==> src/rtl/sched_pkg.sv <==
// Shared definitions for the two-wide round-robin issue scheduler.
package sched_pkg;

    localparam int NUM_REQ_DEF  = 8;
    localparam int MULT_LAT_DEF = 4;

    // Widest search vector the one-hot helper can encode.
    localparam int OH_MAX_W  = 64;
    localparam int OH_IDX_W  = $clog2(OH_MAX_W);

    typedef logic [$clog2(NUM_REQ_DEF)-1:0] rs_idx_t;

    // Index of the set bit in a one-hot vector (zero-extended to OH_MAX_W).
    // Returns 0 for an all-zero vector; callers qualify with a found flag.
    function automatic logic [OH_IDX_W-1:0] onehot_to_idx(input logic [OH_MAX_W-1:0] oh);
        logic [OH_IDX_W-1:0] idx;
        idx = '0;
        for (int i = 0; i < OH_MAX_W; i++) begin
            if (oh[i]) idx = idx | OH_IDX_W'(i);
        end
        return idx;
    endfunction

endpackage

==> src/rtl/rr_find_first.sv <==
// Rotating-priority find-first: first set bit of (vec & mask) at or after start,
// wrapping modulo N. N must be a power of two no wider than OH_MAX_W.
module rr_find_first
    import sched_pkg::*;
#(
    parameter int N  = 8,
    parameter int IW = $clog2(N)
) (
    input  logic [N-1:0]  vec,
    input  logic [IW-1:0] start,
    input  logic [N-1:0]  mask,
    output logic          found,
    output logic [IW-1:0] index
);

    logic [N-1:0]   masked;
    logic [2*N-1:0] dbl;
    logic [N-1:0]   rot;
    logic [N-1:0]   rot_oh;
    logic [IW-1:0]  rot_idx;

    // Rotate so start sits at bit 0, pick the lowest set bit, rotate the index back.
    always_comb begin
        masked  = vec & mask;
        dbl     = {masked, masked} >> start;
        rot     = dbl[N-1:0];
        rot_oh  = rot & (~rot + N'(1));
        rot_idx = IW'(onehot_to_idx(OH_MAX_W'(rot_oh)));
        found   = |rot;
        index   = rot_idx + start;
    end

endmodule

==> src/rtl/issue_scheduler.sv <==
// Two-wide round-robin issue scheduler with single non-pipelined multiplier
// occupancy tracking. Grants are combinational; ptr and mcnt are registered.
module issue_scheduler
    import sched_pkg::*;
#(
    parameter int NUM_REQ  = NUM_REQ_DEF,
    parameter int MULT_LAT = MULT_LAT_DEF
) (
    input  logic                       clock,
    input  logic                       reset,
    input  logic [NUM_REQ-1:0]         req,
    input  logic [NUM_REQ-1:0]         is_mult,
    input  logic                       stall,
    output logic [NUM_REQ-1:0]         gnt,
    output logic                       slot0_valid,
    output logic                       slot1_valid,
    output logic [$clog2(NUM_REQ)-1:0] slot0_idx,
    output logic [$clog2(NUM_REQ)-1:0] slot1_idx,
    output logic                       mult_busy
);

    localparam int IW = $clog2(NUM_REQ);
    localparam int CW = (MULT_LAT > 1) ? $clog2(MULT_LAT) : 1;

    logic [IW-1:0]      ptr_q, ptr_d;
    logic [CW-1:0]      mcnt_q, mcnt_d;

    logic [NUM_REQ-1:0] elig;
    logic               s0_found, s1_found;
    logic [IW-1:0]      s0_idx, s1_idx;
    logic               s0_mult;
    logic [NUM_REQ-1:0] s1_mask;
    logic               mult_granted;

    assign mult_busy = (mcnt_q != '0);

    // Eligibility and the slot1 mask: drop slot0's entry, and all mults if slot0 took one.
    always_comb begin
        elig    = req & ~{NUM_REQ{stall}} & ~(is_mult & {NUM_REQ{mult_busy}});
        s0_mult = s0_found & is_mult[s0_idx];
        s1_mask = ~(NUM_REQ'(1) << s0_idx) & ~(is_mult & {NUM_REQ{s0_mult}});
    end

    rr_find_first #(.N(NUM_REQ), .IW(IW)) u_find_slot0 (
        .vec   (elig),
        .start (ptr_q),
        .mask  ({NUM_REQ{1'b1}}),
        .found (s0_found),
        .index (s0_idx)
    );

    // Starting from ptr with slot0 masked yields the next eligible entry after slot0,
    // since nothing eligible lies between ptr and slot0.
    rr_find_first #(.N(NUM_REQ), .IW(IW)) u_find_slot1 (
        .vec   (elig),
        .start (ptr_q),
        .mask  (s1_mask),
        .found (s1_found),
        .index (s1_idx)
    );

    // Output assembly: slots fill in order, invalid slots report index 0.
    always_comb begin
        slot0_valid  = s0_found;
        slot1_valid  = s0_found & s1_found;
        slot0_idx    = slot0_valid ? s0_idx : '0;
        slot1_idx    = slot1_valid ? s1_idx : '0;
        gnt          = '0;
        if (slot0_valid) gnt = gnt | (NUM_REQ'(1) << s0_idx);
        if (slot1_valid) gnt = gnt | (NUM_REQ'(1) << s1_idx);
        mult_granted = (slot0_valid & is_mult[s0_idx]) | (slot1_valid & is_mult[s1_idx]);
    end

    // Next pointer and multiplier occupancy; the counter drains even under stall.
    always_comb begin
        if (slot1_valid)      ptr_d = s1_idx + IW'(1);
        else if (slot0_valid) ptr_d = s0_idx + IW'(1);
        else                  ptr_d = ptr_q;

        mcnt_d = mcnt_q;
        if (mult_granted && (MULT_LAT > 1)) mcnt_d = CW'(MULT_LAT - 1);
        else if (mcnt_q != '0)              mcnt_d = mcnt_q - CW'(1);
    end

    // State register with synchronous reset.
    always_ff @(posedge clock) begin
        if (reset) begin
            ptr_q  <= '0;
            mcnt_q <= '0;
        end else begin
            ptr_q  <= ptr_d;
            mcnt_q <= mcnt_d;
        end
    end

endmodule
==> config.mk <==
export PLATFORM = asap7
export DESIGN_NAME = issue_scheduler
export DESIGN_NICKNAME = d
export VERILOG_FILES = /design/src/rtl/sched_pkg.sv /design/src/rtl/rr_find_first.sv /design/src/rtl/issue_scheduler.sv
export SDC_FILE = /design/constraint.sdc
export NUM_CORES = 1
export LEC_CHECK = 0
export BUFFER_PORTS_ARGS = -buffer_cell BUFx2_ASAP7_75t_R
export CAP_MARGIN = 20
export CORE_AREA = 0.8 0.8 11.8 8.7
export CORNER = BC
export DETAILED_ROUTE_END_ITERATION = 8
export DIE_AREA = 0 0 12.6 9.5
export PLACE_DENSITY = 0.73
export SYNTH_ARGS = -nofsm -noshare
export SYNTH_HDL_FRONTEND = slang
export SYNTH_SLANG_ARGS = --single-unit
==> constraint.sdc <==
# times in ps, capacitances in fF
create_clock -name clock -period 745 [get_ports clock]
set_input_delay 37.25 -clock clock [delete_from_list [all_inputs] [get_ports clock]]
set_output_delay 37.25 -clock clock [all_outputs]
set_load 1 [all_outputs]
# Word level (Yosys, flattened, before mapping)
# Cells that the tools add are included.
[op_classes] order_cmp=2 addsub=7 reduce_logical=5 bitwise_logic=19 mux=26 shift=4
[ops] op="bitwise AND 8 bit" n=8
[ops] op="inverter 8 bit" n=6
[ops] op="2-to-1 mux 3 bit" n=12
[ops] op=">> shifter 16 x 3 -> 8 bit" n=2
[ops] op="adder 8 x 1 -> 8 bit, second input constant" n=2
[ops] op="2-to-1 mux 8 bit" n=2
[ops] op="OR reduction 8 bit" n=2
[ops] op="<< shifter 1 x 3 -> 8 bit, first input constant" n=2
[ops] op="2-to-1 mux 2 bit" n=6
[ops] op="less-than comparator 3 x 4 -> 1 bit, second input constant" n=2
[ops] op="bitwise OR 8 bit" n=1
[ops] op="adder 3 x 1 -> 3 bit, second input constant" n=2
[ops] op="adder 3 bit" n=2
[ops] op="binary-select mux 1 bit (select 3 bit)" n=2
[ops] op="nonzero test 2 bit" n=3
[ops] op="2-to-1 mux 1 bit" n=4
[ops] op="bitwise AND 1 bit" n=3
[ops] op="subtractor 2 x 1 -> 2 bit, second input constant" n=1
[ops] op="bitwise OR 1 bit" n=1
[word_totals] inputBits=19 register_bits=5 output_inout_bits=17 elab_cells=65

# Depth between registers and ports, before layout
# Gate-level depths: netlist (run 1).
[depth] word_depth=40 depth_mapped=31 mapped_depth_nobuf=27

# Cells and area by module
# From an unflattened synthesis (run 1), not the netlist that was laid out.
[unflattened] cells_unflattened=282 area_unflattened_um2=30.312
[modules_own_cells] module="rr_find_first" cells_per_inst=84 area_each_um2=9.083 n_inst=2 seq_area_each_um2=0.000
[modules_own_cells] module="issue_scheduler" cells_per_inst=114 area_each_um2=12.145 n_inst=1 seq_area_each_um2=1.458

# Worst setup path before layout (run 1)
# No wires, ideal clock.
[synth_timing] path_kind="flip-flop to flip-flop" from="reg ptr_q[1]" to="reg mcnt_q[0]" stages_incl_launch_ff=30 t_arrival_ps=736.1 required_ps=729.8 synth_period_minus_slack_ps=751.3 setup_ps=15.2 slack_ps=-6.3 n_path_buf=5 path_cell_list="DFFHQNx1 -> BUFx2 -> INVx2 -> AND2x2 -> OA211x2 -> OR4x1 -> AO22x1 -> AO21x1 -> BUFx2 -> FAx1 -> BUFx2 -> AND2x2 -> AO21x1 -> OR2x2 -> AO33x2 -> BUFx6f -> AO21x1 -> AO33x2 -> AO221x1 -> OA211x2 -> AOI211x1 -> AND2x2 -> NOR2x1 -> FAx1 -> BUFx2 -> AND3x1 -> OA211x2 -> OR4x1 -> OAI21x1 -> OA211x2"
[synth_via] elab_chain_cells=36 elab_cells_between_ends=42 cone_classes="add/sub: 4; shift: 3; mux: 19; bitwise: 13; reduce/logical: 3"
[synth_lines] item="start, declared" line_no="issue_scheduler.sv:25" rtl="logic [IW-1:0] ptr_q, ptr_d;"
[synth_lines] item="start signal, assigned" line_no="issue_scheduler.sv:91" rtl="ptr_q <= ptr_d;"
[synth_lines] item=">> shifter 16 x 3 -> 8 bit" line_no="rr_find_first.sv:25" rtl="dbl = {masked, masked} >> start;"
[synth_lines] item="inverter 8 bit" line_no="rr_find_first.sv:27" rtl="rot_oh = rot & (~rot + N'(1));"
[synth_lines] item="adder 8 x 1 -> 8 bit" line_no="rr_find_first.sv:27"
[synth_lines] item="bitwise AND 8 bit" line_no="rr_find_first.sv:27"
[synth_lines] item="2-to-1 mux 1 bit" line_no="sched_pkg.sv:19" rtl="if (oh[i]) idx = idx | OH_IDX_W'(i);"
[synth_lines] item="2-to-1 mux 2 bit (2 in series)" line_no="sched_pkg.sv:19"
[synth_lines] item="2-to-1 mux 3 bit (4 in series)" line_no="sched_pkg.sv:19"
[synth_lines] item="adder 3 bit" line_no="rr_find_first.sv:30" rtl="index = rot_idx + start;"
[synth_lines] item="[... 12 more ...]"
[synth_lines] item="2-to-1 mux 2 bit (2 in series)" line_no="sched_pkg.sv:19"
[synth_lines] item="2-to-1 mux 3 bit (4 in series)" line_no="sched_pkg.sv:19"
[synth_lines] item="adder 3 bit" line_no="rr_find_first.sv:30"
[synth_lines] item="binary-select mux 1 bit (select 3 bit)" line_no="issue_scheduler.sv:71" rtl="mult_granted = (slot0_valid & is_mult[s0_idx]) | (slot1_valid & is_mult[s1_idx]);"
[synth_lines] item="2-to-1 mux 1 bit (implied by the code)" line_no="issue_scheduler.sv:71"
[synth_lines] item="bitwise AND 1 bit" line_no="issue_scheduler.sv:71"
[synth_lines] item="bitwise OR 1 bit (*)" line_no="issue_scheduler.sv:71"
[synth_lines] item="2-to-1 mux 2 bit or nonzero test 2 bit (tied branches)"
[synth_lines] item="end signal, assigned" line_no="issue_scheduler.sv:92" rtl="mcnt_q <= mcnt_d;"
[synth_lines] item="end, declared" line_no="issue_scheduler.sv:26" rtl="logic [CW-1:0] mcnt_q, mcnt_d;"
# Every way passes the cells marked *; elsewhere a longest branch is shown, timed or not. The select of a mux whose other input is x is not followed.
# A chain may end at the register's enable or synchronous reset.

# Worst setup path after layout (run 1)
[layout_timing] from="reg ptr_q[0]" to="out gnt[4]"
[layout_via] elab_chain_cells=34 elab_cells_between_ends=40 cone_classes="add/sub: 4; shift: 4; mux: 18; bitwise: 12; reduce/logical: 2"
[layout_lines] item=">> shifter 16 x 3 -> 8 bit" line_no="rr_find_first.sv:25"
[layout_lines] item="inverter 8 bit" line_no="rr_find_first.sv:27"
[layout_lines] item="adder 8 x 1 -> 8 bit" line_no="rr_find_first.sv:27"
[layout_lines] item="bitwise AND 8 bit" line_no="rr_find_first.sv:27"
[layout_lines] item="2-to-1 mux 1 bit" line_no="sched_pkg.sv:19"
[layout_lines] item="2-to-1 mux 2 bit (2 in series)" line_no="sched_pkg.sv:19"
[layout_lines] item="2-to-1 mux 3 bit (4 in series)" line_no="sched_pkg.sv:19"
[layout_lines] item="adder 3 bit" line_no="rr_find_first.sv:30"
[layout_lines] item="[... 10 more ...]"
[layout_lines] item="bitwise AND 8 bit" line_no="rr_find_first.sv:27"
[layout_lines] item="2-to-1 mux 1 bit" line_no="sched_pkg.sv:19"
[layout_lines] item="2-to-1 mux 2 bit (2 in series)" line_no="sched_pkg.sv:19"
[layout_lines] item="2-to-1 mux 3 bit (4 in series)" line_no="sched_pkg.sv:19"
[layout_lines] item="adder 3 bit" line_no="rr_find_first.sv:30"
[layout_lines] item="<< shifter 1 x 3 -> 8 bit" line_no="issue_scheduler.sv:70" rtl="if (slot1_valid) gnt = gnt | (NUM_REQ'(1) << s1_idx);"
[layout_lines] item="bitwise OR 8 bit" line_no="issue_scheduler.sv:70"
[layout_lines] item="2-to-1 mux 8 bit (*)" line_no="issue_scheduler.sv:70"
[layout_lines] item="end, declared" line_no="issue_scheduler.sv:14" rtl="output logic [NUM_REQ-1:0] gnt,"
# Marked as above.

==> out/qor.csv, run 1 <==
metric,value,unit
status,completed,
antenna_cells,0,
via_count,4153,
htree_levels,1,
cts_tree,done,
area.growth.synth_to_final,18.2,%
avgViaCountPerCell,8.65,
routed_wl,1130,um
ios,36,
n_fill_cell,423,
finalCritPeriodShare,0.985,
antenna_left,0,
gr-total-overflow,0,
final_cell_area,48.4,um^2
die_y,9.50,um
die_area,120,um^2
grt_pass1_wl,1680,um
synthesis.instances,362,
drt-m2-wl,373,um
wl_per_cell,2.35,um
drt_pass1_iterations,4,
maxSlewViolCount,0,
dr_wl_m4,224,um
clock_latency,34,ps
tightest_slew,62.6,ps
grt_usage,0.107,
period_needed,734,ps
slew_headroom,0.804,
worstSetupPathType,register to primary output,
place_ws,3.69,ps
holdPathEnd,ptr_q[2]$_SDFFE_PP0P_,
min_path_cells,3,
synth-seq-cells,5,
clock_path_buffers,2,
worst-endpoint-required,708,ps
postSynthNetCount,383,
fmax,1360,MHz
fp.dieW,12.6,um
ys_seq_area_frac,0.0356,
place.gp.congestion,0.612,
reg2reg_from,ptr_q[0]$_SDFFE_PP0P_,
cap_viol_max_count,0,
startpoint_type,register,
drt_iter0_drc,142,
post-dp-hpwl,848,um
yosysWarnings,1,
min_from,reset,
start_util,0.477,
async_flop_share,0,
wl_m3,507,um
hp-class,input port to register,
r2r_cells,28,
fin_skew,0.595,ps
worstPathArrival,697,ps
grt_start_max_net_pins,26,
endpoint_kind,primary output,
ys_types,42,
first_global_vias,3423,
syn-cell-area,40.9,um^2
clockRootBuffer,BUFx4,
synth_ff_type,DFFHQNx1,
clkSinkCount,5,
numCtsBuffers,3,
num_rows,29,
clk_pin_slew,8,ps
placed_area,43.6,um^2
drc_errors,0,
r2r-end,mcnt_q[0]$_SDFFE_PP0P_,
core_area,85.8,um^2
regToRegSetupSlack,36,ps
portBuffers,35,
path_max_fanout,8,
hold_violations,0,
drive_gt1_frac,0.543,
syn_avg_cell_area,0.113,um^2
nNetsFinal,444,
final-setup-viol-count,0,
setup_ws,11.1,ps
[layout make-up]
cell class              count  area, um^2  area share
flip-flops and latches      5        1.50      0.0310
repair buffers             83        7.38       0.153
well taps                  58        1.69      0.0350
inverters                  29        1.41      0.0292
clock buffers               4       0.379     0.00784
multi-input cells         301        36.0       0.744
[cell usage after synthesis (3+ instances only)]
| cell | count | area share |
|---|---|---|
| OR2x2 | 14 | 0.030 |
| XOR2x2 | 4 | 0.016 |
| BUFx2 | 18 | 0.032 |
| AOI22x1 | 3 | 0.011 |
| OR4x1 | 3 | 0.0075 |
| AO32x1 | 10 | 0.029 |
| AND4x1 | 5 | 0.012 |
| AO31x2 | 5 | 0.029 |
| AOI221x1 | 7 | 0.035 |
| AND3x1 | 19 | 0.041 |
| AO221x1 | 21 | 0.075 |
| DFFHQNx1 | 5 | 0.036 |
| AO33x2 | 6 | 0.021 |
| AO21x1 | 27 | 0.058 |
| OA21x2 | 18 | 0.045 |
| NAND2x1 | 20 | 0.043 |
| INVx1 | 25 | 0.027 |
| AOI21x1 | 6 | 0.017 |
| NOR2x1 | 17 | 0.036 |
| OR3x1 | 14 | 0.030 |
| OA211x2 | 23 | 0.066 |
| INVx2 | 3 | 0.0043 |
| XNOR2x2 | 8 | 0.031 |
| OA31x2 | 5 | 0.027 |
| AND2x4 | 3 | 0.011 |
| BUFx3 | 6 | 0.013 |
| AOI211x1 | 3 | 0.013 |
| AND2x2 | 27 | 0.058 |
| AO211x2 | 10 | 0.057 |
| OAI21x1 | 10 | 0.029 |
[kinds of logic after synthesis]
family / Yosys count / share of synthesized area
DFF: 5 / 0.0356
adders and majority gates: 2 / 0.00998
and+or+nand+nor: 127 / 0.285
buffers and inverters: 58 / 0.101
xor gates and xnor gates: 12 / 0.0470
AOI/OAI and AO/OA: 158 / 0.522
[worst max path at each step]
stage	start	end	slack, ps	depth (start not counted)
global route	ptr_q[0]$_SDFFE_PP0P_	gnt[4]	-5	27
floorplan	ptr_q[1]$_SDFFE_PP0P_	mcnt_q[0]$_SDFFE_PP0P_	3	29
CTS	ptr_q[1]$_SDFFE_PP0P_	gnt[4]	0.09	27
finish	ptr_q[0]$_SDFFE_PP0P_	gnt[4]	11	27
detailed placement	ptr_q[0]$_SDFFE_PP0P_	mcnt_q[0]$_SDFFE_PP0P_	4	27
global placement	ptr_q[0]$_SDFFE_PP0P_	mcnt_q[1]$_SDFFE_PP0P_	15	27
[layer usage]
layer,global-route usage,vias up,part of all wire
M1,-,1508,-
M2,0.276,2122,0.33
M3,0.195,485,0.45
M4,0.0271,38,0.20
M5,0.0156,0,0.020
M6,0,0,0
M7,0,-,0
[metrics by stage]
step	std cells	utilization	hold slack [ps]	TNS [ps]
floorplan	362	-	46.9	0
global placement	438	0.508	55.6	0
detailed placement	438	0.508	55.9	0
CTS	450	0.525	27.7	0
global route	480	0.564	30.8	-22.9
finish	480	0.564	29.5	0
[registers in the layout, indices dropped and copies added (netlist names)]
signal,cells
mcnt_q,2
ptr_q,3
[repair_timing]
action | in CTS | in global routing
hold buffers | 0 | 0
gates cloned | 1 | 2
setup buffers | 7 | 28
resized for setup | 6 | 16
pin swaps | 3 | 26
setup endpoints to repair | 10 | 7
[layout by cell type, fill, tap and decap left out, types with 2 or more instances in the layout]
master,instances
OR3x1,14
AOI21x1,6
NAND2x1,19
BUFx2,34
AO22x1,2
OA31x2,5
AND4x1,4
BUFx6f,5
DFFHQNx1,2
BUFx4,4
AOI221x1,7
AND2x2,25
BUFx3,42
INVx2,4
OA211x2,23
INVx1,23
AND3x1,19
AO32x1,10
XNOR2x2,8
OR4x1,3
OR2x2,13
DFFHQNx2,3
OAI21x1,10
AO33x2,7
AO21x1,27
AOI211x1,3
AOI22x1,3
NOR2x1,15
AO221x1,21
AND2x4,5
AO31x2,5
NOR2x2,3
NAND2x2,2
AO211x2,10
NAND3x1,2
XOR2x2,4
OA21x2,18
FAx1,2
[worst max-delay path: stages, from the launching register on]
cell and delay (ps):
DFFHQNx2 53, OR2x6 29, AO211x2 21, OA211x2 29
OR4x1 33, AO221x1 24, AND4x1 17, OAI21x1 14
FAx1 30, BUFx3 20, BUFx12f 14, AND2x2 14
AO21x1 16, OR2x2 17, AO33x2 39, AO21x1 24
AO33x2 33, AO221x1 27, OA211x2 28, AOI211x1 17
AND2x2 22, NOR2x2 10, FAx1 20, XNOR2x2 27
XNOR2x2 29, AND2x4 16, AO32x1 21, BUFx3 13
Power of run 1 is left out: the tool's default activity adds up to more than one toggle a clock period on the data nets, which glitch-free logic cannot reach.
==> run 2: changes to the inputs <==
- GPL_TIMING_DRIVEN: unset -> 0
==> run 2 against run 1 <==
Sequential share of layout area hardly changed. First-iteration DRC count is 8.5% lower. Global-route usage is 0.22 points higher. Via count is 3.4% lower. Register-to-register slack worse by 20 ps. Setup slack worse by 3.1 ps. Non-clock buffer count is 4 lower. Clock-buffer cell count stayed put. Critical path depth stayed put.
==> out/qor.csv, run 2 (synthesis results as in run 1) <==
metric,value,unit,change
wl_per_cell,2.40,um,was 2.35 um
period_needed,737,ps,was 734 ps
tightest_slew,48.0,ps,was 62.6 ps
num_rows,29,,unchanged
via_count,4010,,was 4153
fin_skew,0.519,ps,was 0.595 ps
grt_setup_unrepaired,yes,,
numCtsBuffers,3,,unchanged
final-setup-viol-count,0,,unchanged
drc_errors,0,,unchanged
finalCritPeriodShare,0.989,,was 0.985
min_path_cells,3,,unchanged
portBuffers,33,,was 35
grt_pass1_wl,1700,um,was 1680 um
post-dp-hpwl,893,um,was 848 um
start_util,0.477,,unchanged
startpoint_type,register,,unchanged
ios,36,,unchanged
fmax,1360,MHz,about the same
routed_wl,1140,um,was 1130 um
worst-endpoint-required,708,ps,about the same
slew_headroom,0.850,,was 0.804
clk_pin_slew,8,ps,about the same
drt_iter0_drc,130,,was 142
cap_viol_max_count,0,,unchanged
htree_levels,1,,unchanged
grt_start_max_net_pins,11,,was 26
multiInputGateArea,35.7,um^2,was 36.0 um^2
maxSlewViolCount,0,,unchanged
crit_slowest_cell,FAx1,,was DFFHQNx2
r2r_cells,29,,was 28
die_area,120,um^2,unchanged
hold_violations,0,,unchanged
layout_common_cells,"BUFx2 (46), BUFx3 (28), AO21x1 (27), INVx1 (25), AND2x2 (25)",,"was BUFx3 (42), BUFx2 (34), AO21x1 (27), AND2x2 (25)"
clock_path_buffers,2,,unchanged
cts_tree,done,,unchanged
worstPathArrival,700,ps,was 697 ps
first_global_vias,3406,,was 3423
regArea,1.46,um^2,was 1.50 um^2
max_flop_register,ptr_q,,unchanged
max_stage_delay,41,ps,was 53 ps
path_delay_family,compound AO/OA/AOI/OAI gates,,unchanged
whs,29.4,ps,was 29.5 ps
avgViaCountPerCell,8.44,,was 8.65
reg_top3,"ptr_q: 3 flops, mcnt_q: 2 flops",,unchanged
status,completed,,unchanged
path_max_fanout,9,,was 8
clock_latency,33,ps,was 34 ps
path_depth,27,,unchanged
antenna_left,0,,unchanged
die_y,9.50,um,unchanged
endpoint_kind,primary output,,unchanged
fp.dieW,12.6,um,unchanged
cp.buffers_inverters,4,,was 3
gr-total-overflow,0,,unchanged
n_fill_cell,459,,was 423
clkSinkCount,5,,unchanged
worstSetupPathType,register to primary output,,unchanged
drive_gt1_frac,0.520,,was 0.543
largest_register_ff_count,3,,unchanged
antenna_cells,0,,unchanged
clockRootBuffer,BUFx4,,unchanged
grt_usage,0.109,,was 0.107
place.gp.congestion,0.638,,was 0.612
final_common_cell,BUFx2,,was BUFx3
drt_pass1_iterations,4,,unchanged
hp-class,input port to register,,unchanged
nNetsFinal,439,,was 444
core_area,85.8,um^2,unchanged
area.growth.synth_to_final,15.8,%,was 18.2%
run 2: changes by cell type in the layout (fill, tap and decap cells not counted), sizes merged:
cell   change
NAND2      -1
BUF        -4
run 2: area by class of cell:
type / instances / share of cell area
timing repair buffer: 53 / 0.0883
buffer: 26 / 0.0542
sequential: 5 / 0.0308
inverter: 29 / 0.0289
multi-input combinational: 300 / 0.754
clock buffer: 4 / 0.00800
tap: 58 / 0.0357
run 2: worst min-delay path, stage by stage:
cell,delay (ps)
BUFx2,12
NOR2x1,6
AO221x1,17
run 2: worst paths after layout:
check / start / endpoint / slack (ps)
worst max register to register: ptr_q[1]$_SDFFE_PP0P_ / mcnt_q[1]$_SDFFE_PP0P_ / 17
worst min register to register: mcnt_q[0]$_SDFFE_PP0P_ / mcnt_q[0]$_SDFFE_PP0P_ / 67
worst min-delay path: reset / ptr_q[2]$_SDFFE_PP0P_ / 29
worst max-delay path: ptr_q[1]$_SDFFE_PP0P_ / gnt[4] / 8
run 2: metrics by stage:
step	cells	setup WS, ps	cell area (um^2)	TNS (ps)	utilization
floorplan	362	3.04	41.0	0	-
global placement	453	-54.8	45.1	-300	0.525
detailed placement	453	-57.9	45.1	-317	0.525
CTS	469	1.99	46.7	0	0.545
global route	475	-8.99	47.4	-16.8	0.552
finish	475	8.00	47.4	0	0.552
run 2: timing repair:
action | 4_1_cts | 5_1_grt
endpoints found under the hold margin | 0 | 0
hold buffers | 0 | 0
pin swaps | 7 | 10
setup endpoints to repair | 14 | 10
resized for setup | 6 | 3
cloned | 0 | 2
setup buffers | 12 | 7
run 2: per-layer routing:
metal	global-route usage	up-vias	routed length, um
M2	0.284	2069	426
M6	0	0	0
M1	-	1496	-
M5	0.0124	0	19
M7	0	-	0
M3	0.203	407	499
M4	0.0232	38	193
Power of run 2 is left out for the same reason.
==> run 3: changes to the inputs <==
- PLACE_DENSITY: 0.73 -> 0.7
- clock period: 745 -> 703 ps (I/O delays scaled with it)
==> run 3 against run 2 <==
The flow now finishes with violations (negative setup slack). Setup slack worse by 29 ps. Critical path depth unchanged. Via count grew 2.9%. Cell count up 2.7%. Die area unchanged. Worst hold slack better by 0.51 ps. Non-clock buffer count up 12. Critical endpoint is now gnt[6].
==> out/qor.csv, run 3 (synthesis results as in run 1) <==
metric,value,unit,change
period_needed,724,ps,
core_area,85.8,um^2,unchanged
final_common_cell,BUFx3,,was BUFx2
clockRootBuffer,BUFx4,,unchanged
status,"complete, but fails checks",,was completed
die_area,120,um^2,unchanged
hold_violations,0,,unchanged
path_depth,27,,unchanged
regToRegSetupSlack,-3,ps,was 17 ps
antenna_cells,0,,unchanged
fp.dieW,12.6,um,unchanged
portBuffers,33,,unchanged
max_flop_register,ptr_q,,unchanged
clkSinkCount,5,,unchanged
max_stage_delay,39,ps,was 41 ps
htree_levels,1,,unchanged
hp-class,input port to register,,unchanged
grt_pass1_wl,1770,um,was 1700 um
place.gp.congestion,0.617,,was 0.638
start_util,0.477,,unchanged
drt_pass1_iterations,4,,unchanged
post-dp-hpwl,898,um,was 893 um
reg2reg_from,mcnt_q[0]$_SDFFE_PP0P_,,was ptr_q[1]$_SDFFE_PP0P_
num_rows,29,,unchanged
path_delay_family,compound AO/OA/AOI/OAI gates,,unchanged
grt_start_max_net_pins,11,,unchanged
endpoint_kind,primary output,,unchanged
ctsHoldBuffers,0,,unchanged
r2r_cells,30,,was 29
final-setup-viol-count,12,,was 0
die_y,9.50,um,unchanged
reg_top3,"ptr_q: 3 flops, mcnt_q: 2 flops",,unchanged
cts_tree,done,,unchanged
nNetsFinal,452,,was 439
crit_end,gnt[6],,was gnt[4]
drt_iter0_drc,135,,was 130
ios,36,,unchanged
tightest_slew,48.4,ps,was 48.0 ps
fmax,1380,MHz,
maxSlewViolCount,0,,unchanged
via_count,4125,,was 4010
routed_wl,1160,um,was 1140 um
final_util,0.571,,was 0.552
antenna_left,0,,unchanged
worstSetupPathType,register to primary output,,unchanged
violations,negative setup slack,,
wl_per_cell,2.38,um,was 2.40 um
largest_register_ff_count,3,,unchanged
first_global_vias,3591,,was 3406
worstPathArrival,689,ps,was 700 ps
drc_errors,0,,unchanged
clock_latency,34,ps,was 33 ps
cap_viol_max_count,0,,unchanged
drive_gt1_frac,0.542,,was 0.520
r2r-end,mcnt_q[0]$_SDFFE_PP0P_,,was mcnt_q[1]$_SDFFE_PP0P_
whs,29.9,ps,was 29.4 ps
startpoint_type,register,,unchanged
gr-total-overflow,0,,unchanged
setup_ws,-20.7,ps,was 8.00 ps
startpoint,mcnt_q[0]$_SDFFE_PP0P_,,was ptr_q[1]$_SDFFE_PP0P_
numCtsBuffers,3,,unchanged
crit_slowest_cell,DFFHQNx1,,was FAx1
path_max_fanout,10,,was 9
fin_skew,0.640,ps,was 0.519 ps
slew_headroom,0.849,,was 0.850
clk_pin_slew,8,ps,about the same
grt_setup_unrepaired,yes,,unchanged
finalCritPeriodShare,1.03,,
layout_common_cells,"BUFx3 (43), BUFx2 (38), AO21x1 (27), AND2x2 (25)",,"was BUFx2 (46), BUFx3 (28), AO21x1 (27), INVx1 (25), AND2x2 (25)"
area.growth.synth_to_final,19.7,%,was 15.8%
clock_path_buffers,2,,unchanged
avgViaCountPerCell,8.45,,was 8.44
grt_usage,0.114,,was 0.109
cp.buffers_inverters,4,,unchanged
worst-endpoint-required,668,ps,was 708 ps
## run 3: cell count changes in the layout (fill, tap and decap cells not counted)
cell | previous run | this run
AO22x1 | 2 | 1
AO22x2 | 0 | 1
BUFx2 | 46 | 38
BUFx3 | 28 | 43
BUFx4f | 3 | 2
BUFx6f | 1 | 7
INVx1 | 25 | 23
INVx2 | 3 | 5
INVx4 | 0 | 1
## run 3: worst min-delay path by stage
| stage | startpoint | endpoint | cells past startpoint |
|---|---|---|---|
| 5_1_grt | reset | ptr_q[2]$_SDFFE_PP0P_ | 3 |
| 3_5_place_dp | mcnt_q[0]$_SDFFE_PP0P_ | mcnt_q[0]$_SDFFE_PP0P_ | 1 |
| 4_1_cts | reset | ptr_q[2]$_SDFFE_PP0P_ | 3 |
| 2_1_floorplan | reset | ptr_q[2]$_SDFFE_PP0P_ | 2 |
| 6_report | reset | ptr_q[2]$_SDFFE_PP0P_ | 3 |
| 3_3_place_gp | mcnt_q[0]$_SDFFE_PP0P_ | mcnt_q[0]$_SDFFE_PP0P_ | 1 |
## run 3: tightest hold or removal path, stage by stage
cell,delay [ps]
BUFx2,13
NOR2x1,7
AO221x1,18
## run 3: metal layers
metal | part of all wire | routed length [um] | up-vias | track usage
M7 | 0 | 0 | - | 0
M6 | 0 | 0 | 0 | 0
M5 | 0.016 | 19 | 0 | 0.0156
M4 | 0.16 | 184 | 35 | 0.0258
M3 | 0.46 | 530 | 391 | 0.220
M2 | 0.37 | 425 | 2177 | 0.285
M1 | - | - | 1522 | -
## run 3: per-stage QoR
step | std cells | area (um^2) | TNS [ps] | worst slack [ps]
2_1_floorplan | 362 | 41.0 | -77.3 | -25.3
6_report | 488 | 49.0 | -161 | -20.7
3_5_place_dp | 453 | 45.1 | -732 | -92.1
3_3_place_gp | 453 | 45.1 | -714 | -90.1
4_1_cts | 484 | 48.5 | -178 | -21.7
5_1_grt | 488 | 49.0 | -316 | -33.0
## run 3: timing repair
item	in CTS	in global routing
gates resized for setup	22	8
pin swaps	31	21
cloned	3	1
hold endpoints to repair	0	0
endpoints found under the setup margin	14	14
setup buffers	26	4
## run 3: area by class of cell
type | instances | area (um^2)
fillers | 468 | 36.8
multi-input cells | 300 | 35.8
repair buffers | 64 | 5.51
plain buffers | 27 | 2.73
well taps | 58 | 1.69
flip-flops and latches | 5 | 1.46
inverters | 29 | 1.43
clock buffers | 4 | 0.379
repair inverters | 1 | 0.0583
Power of run 3 is left out for the same reason.
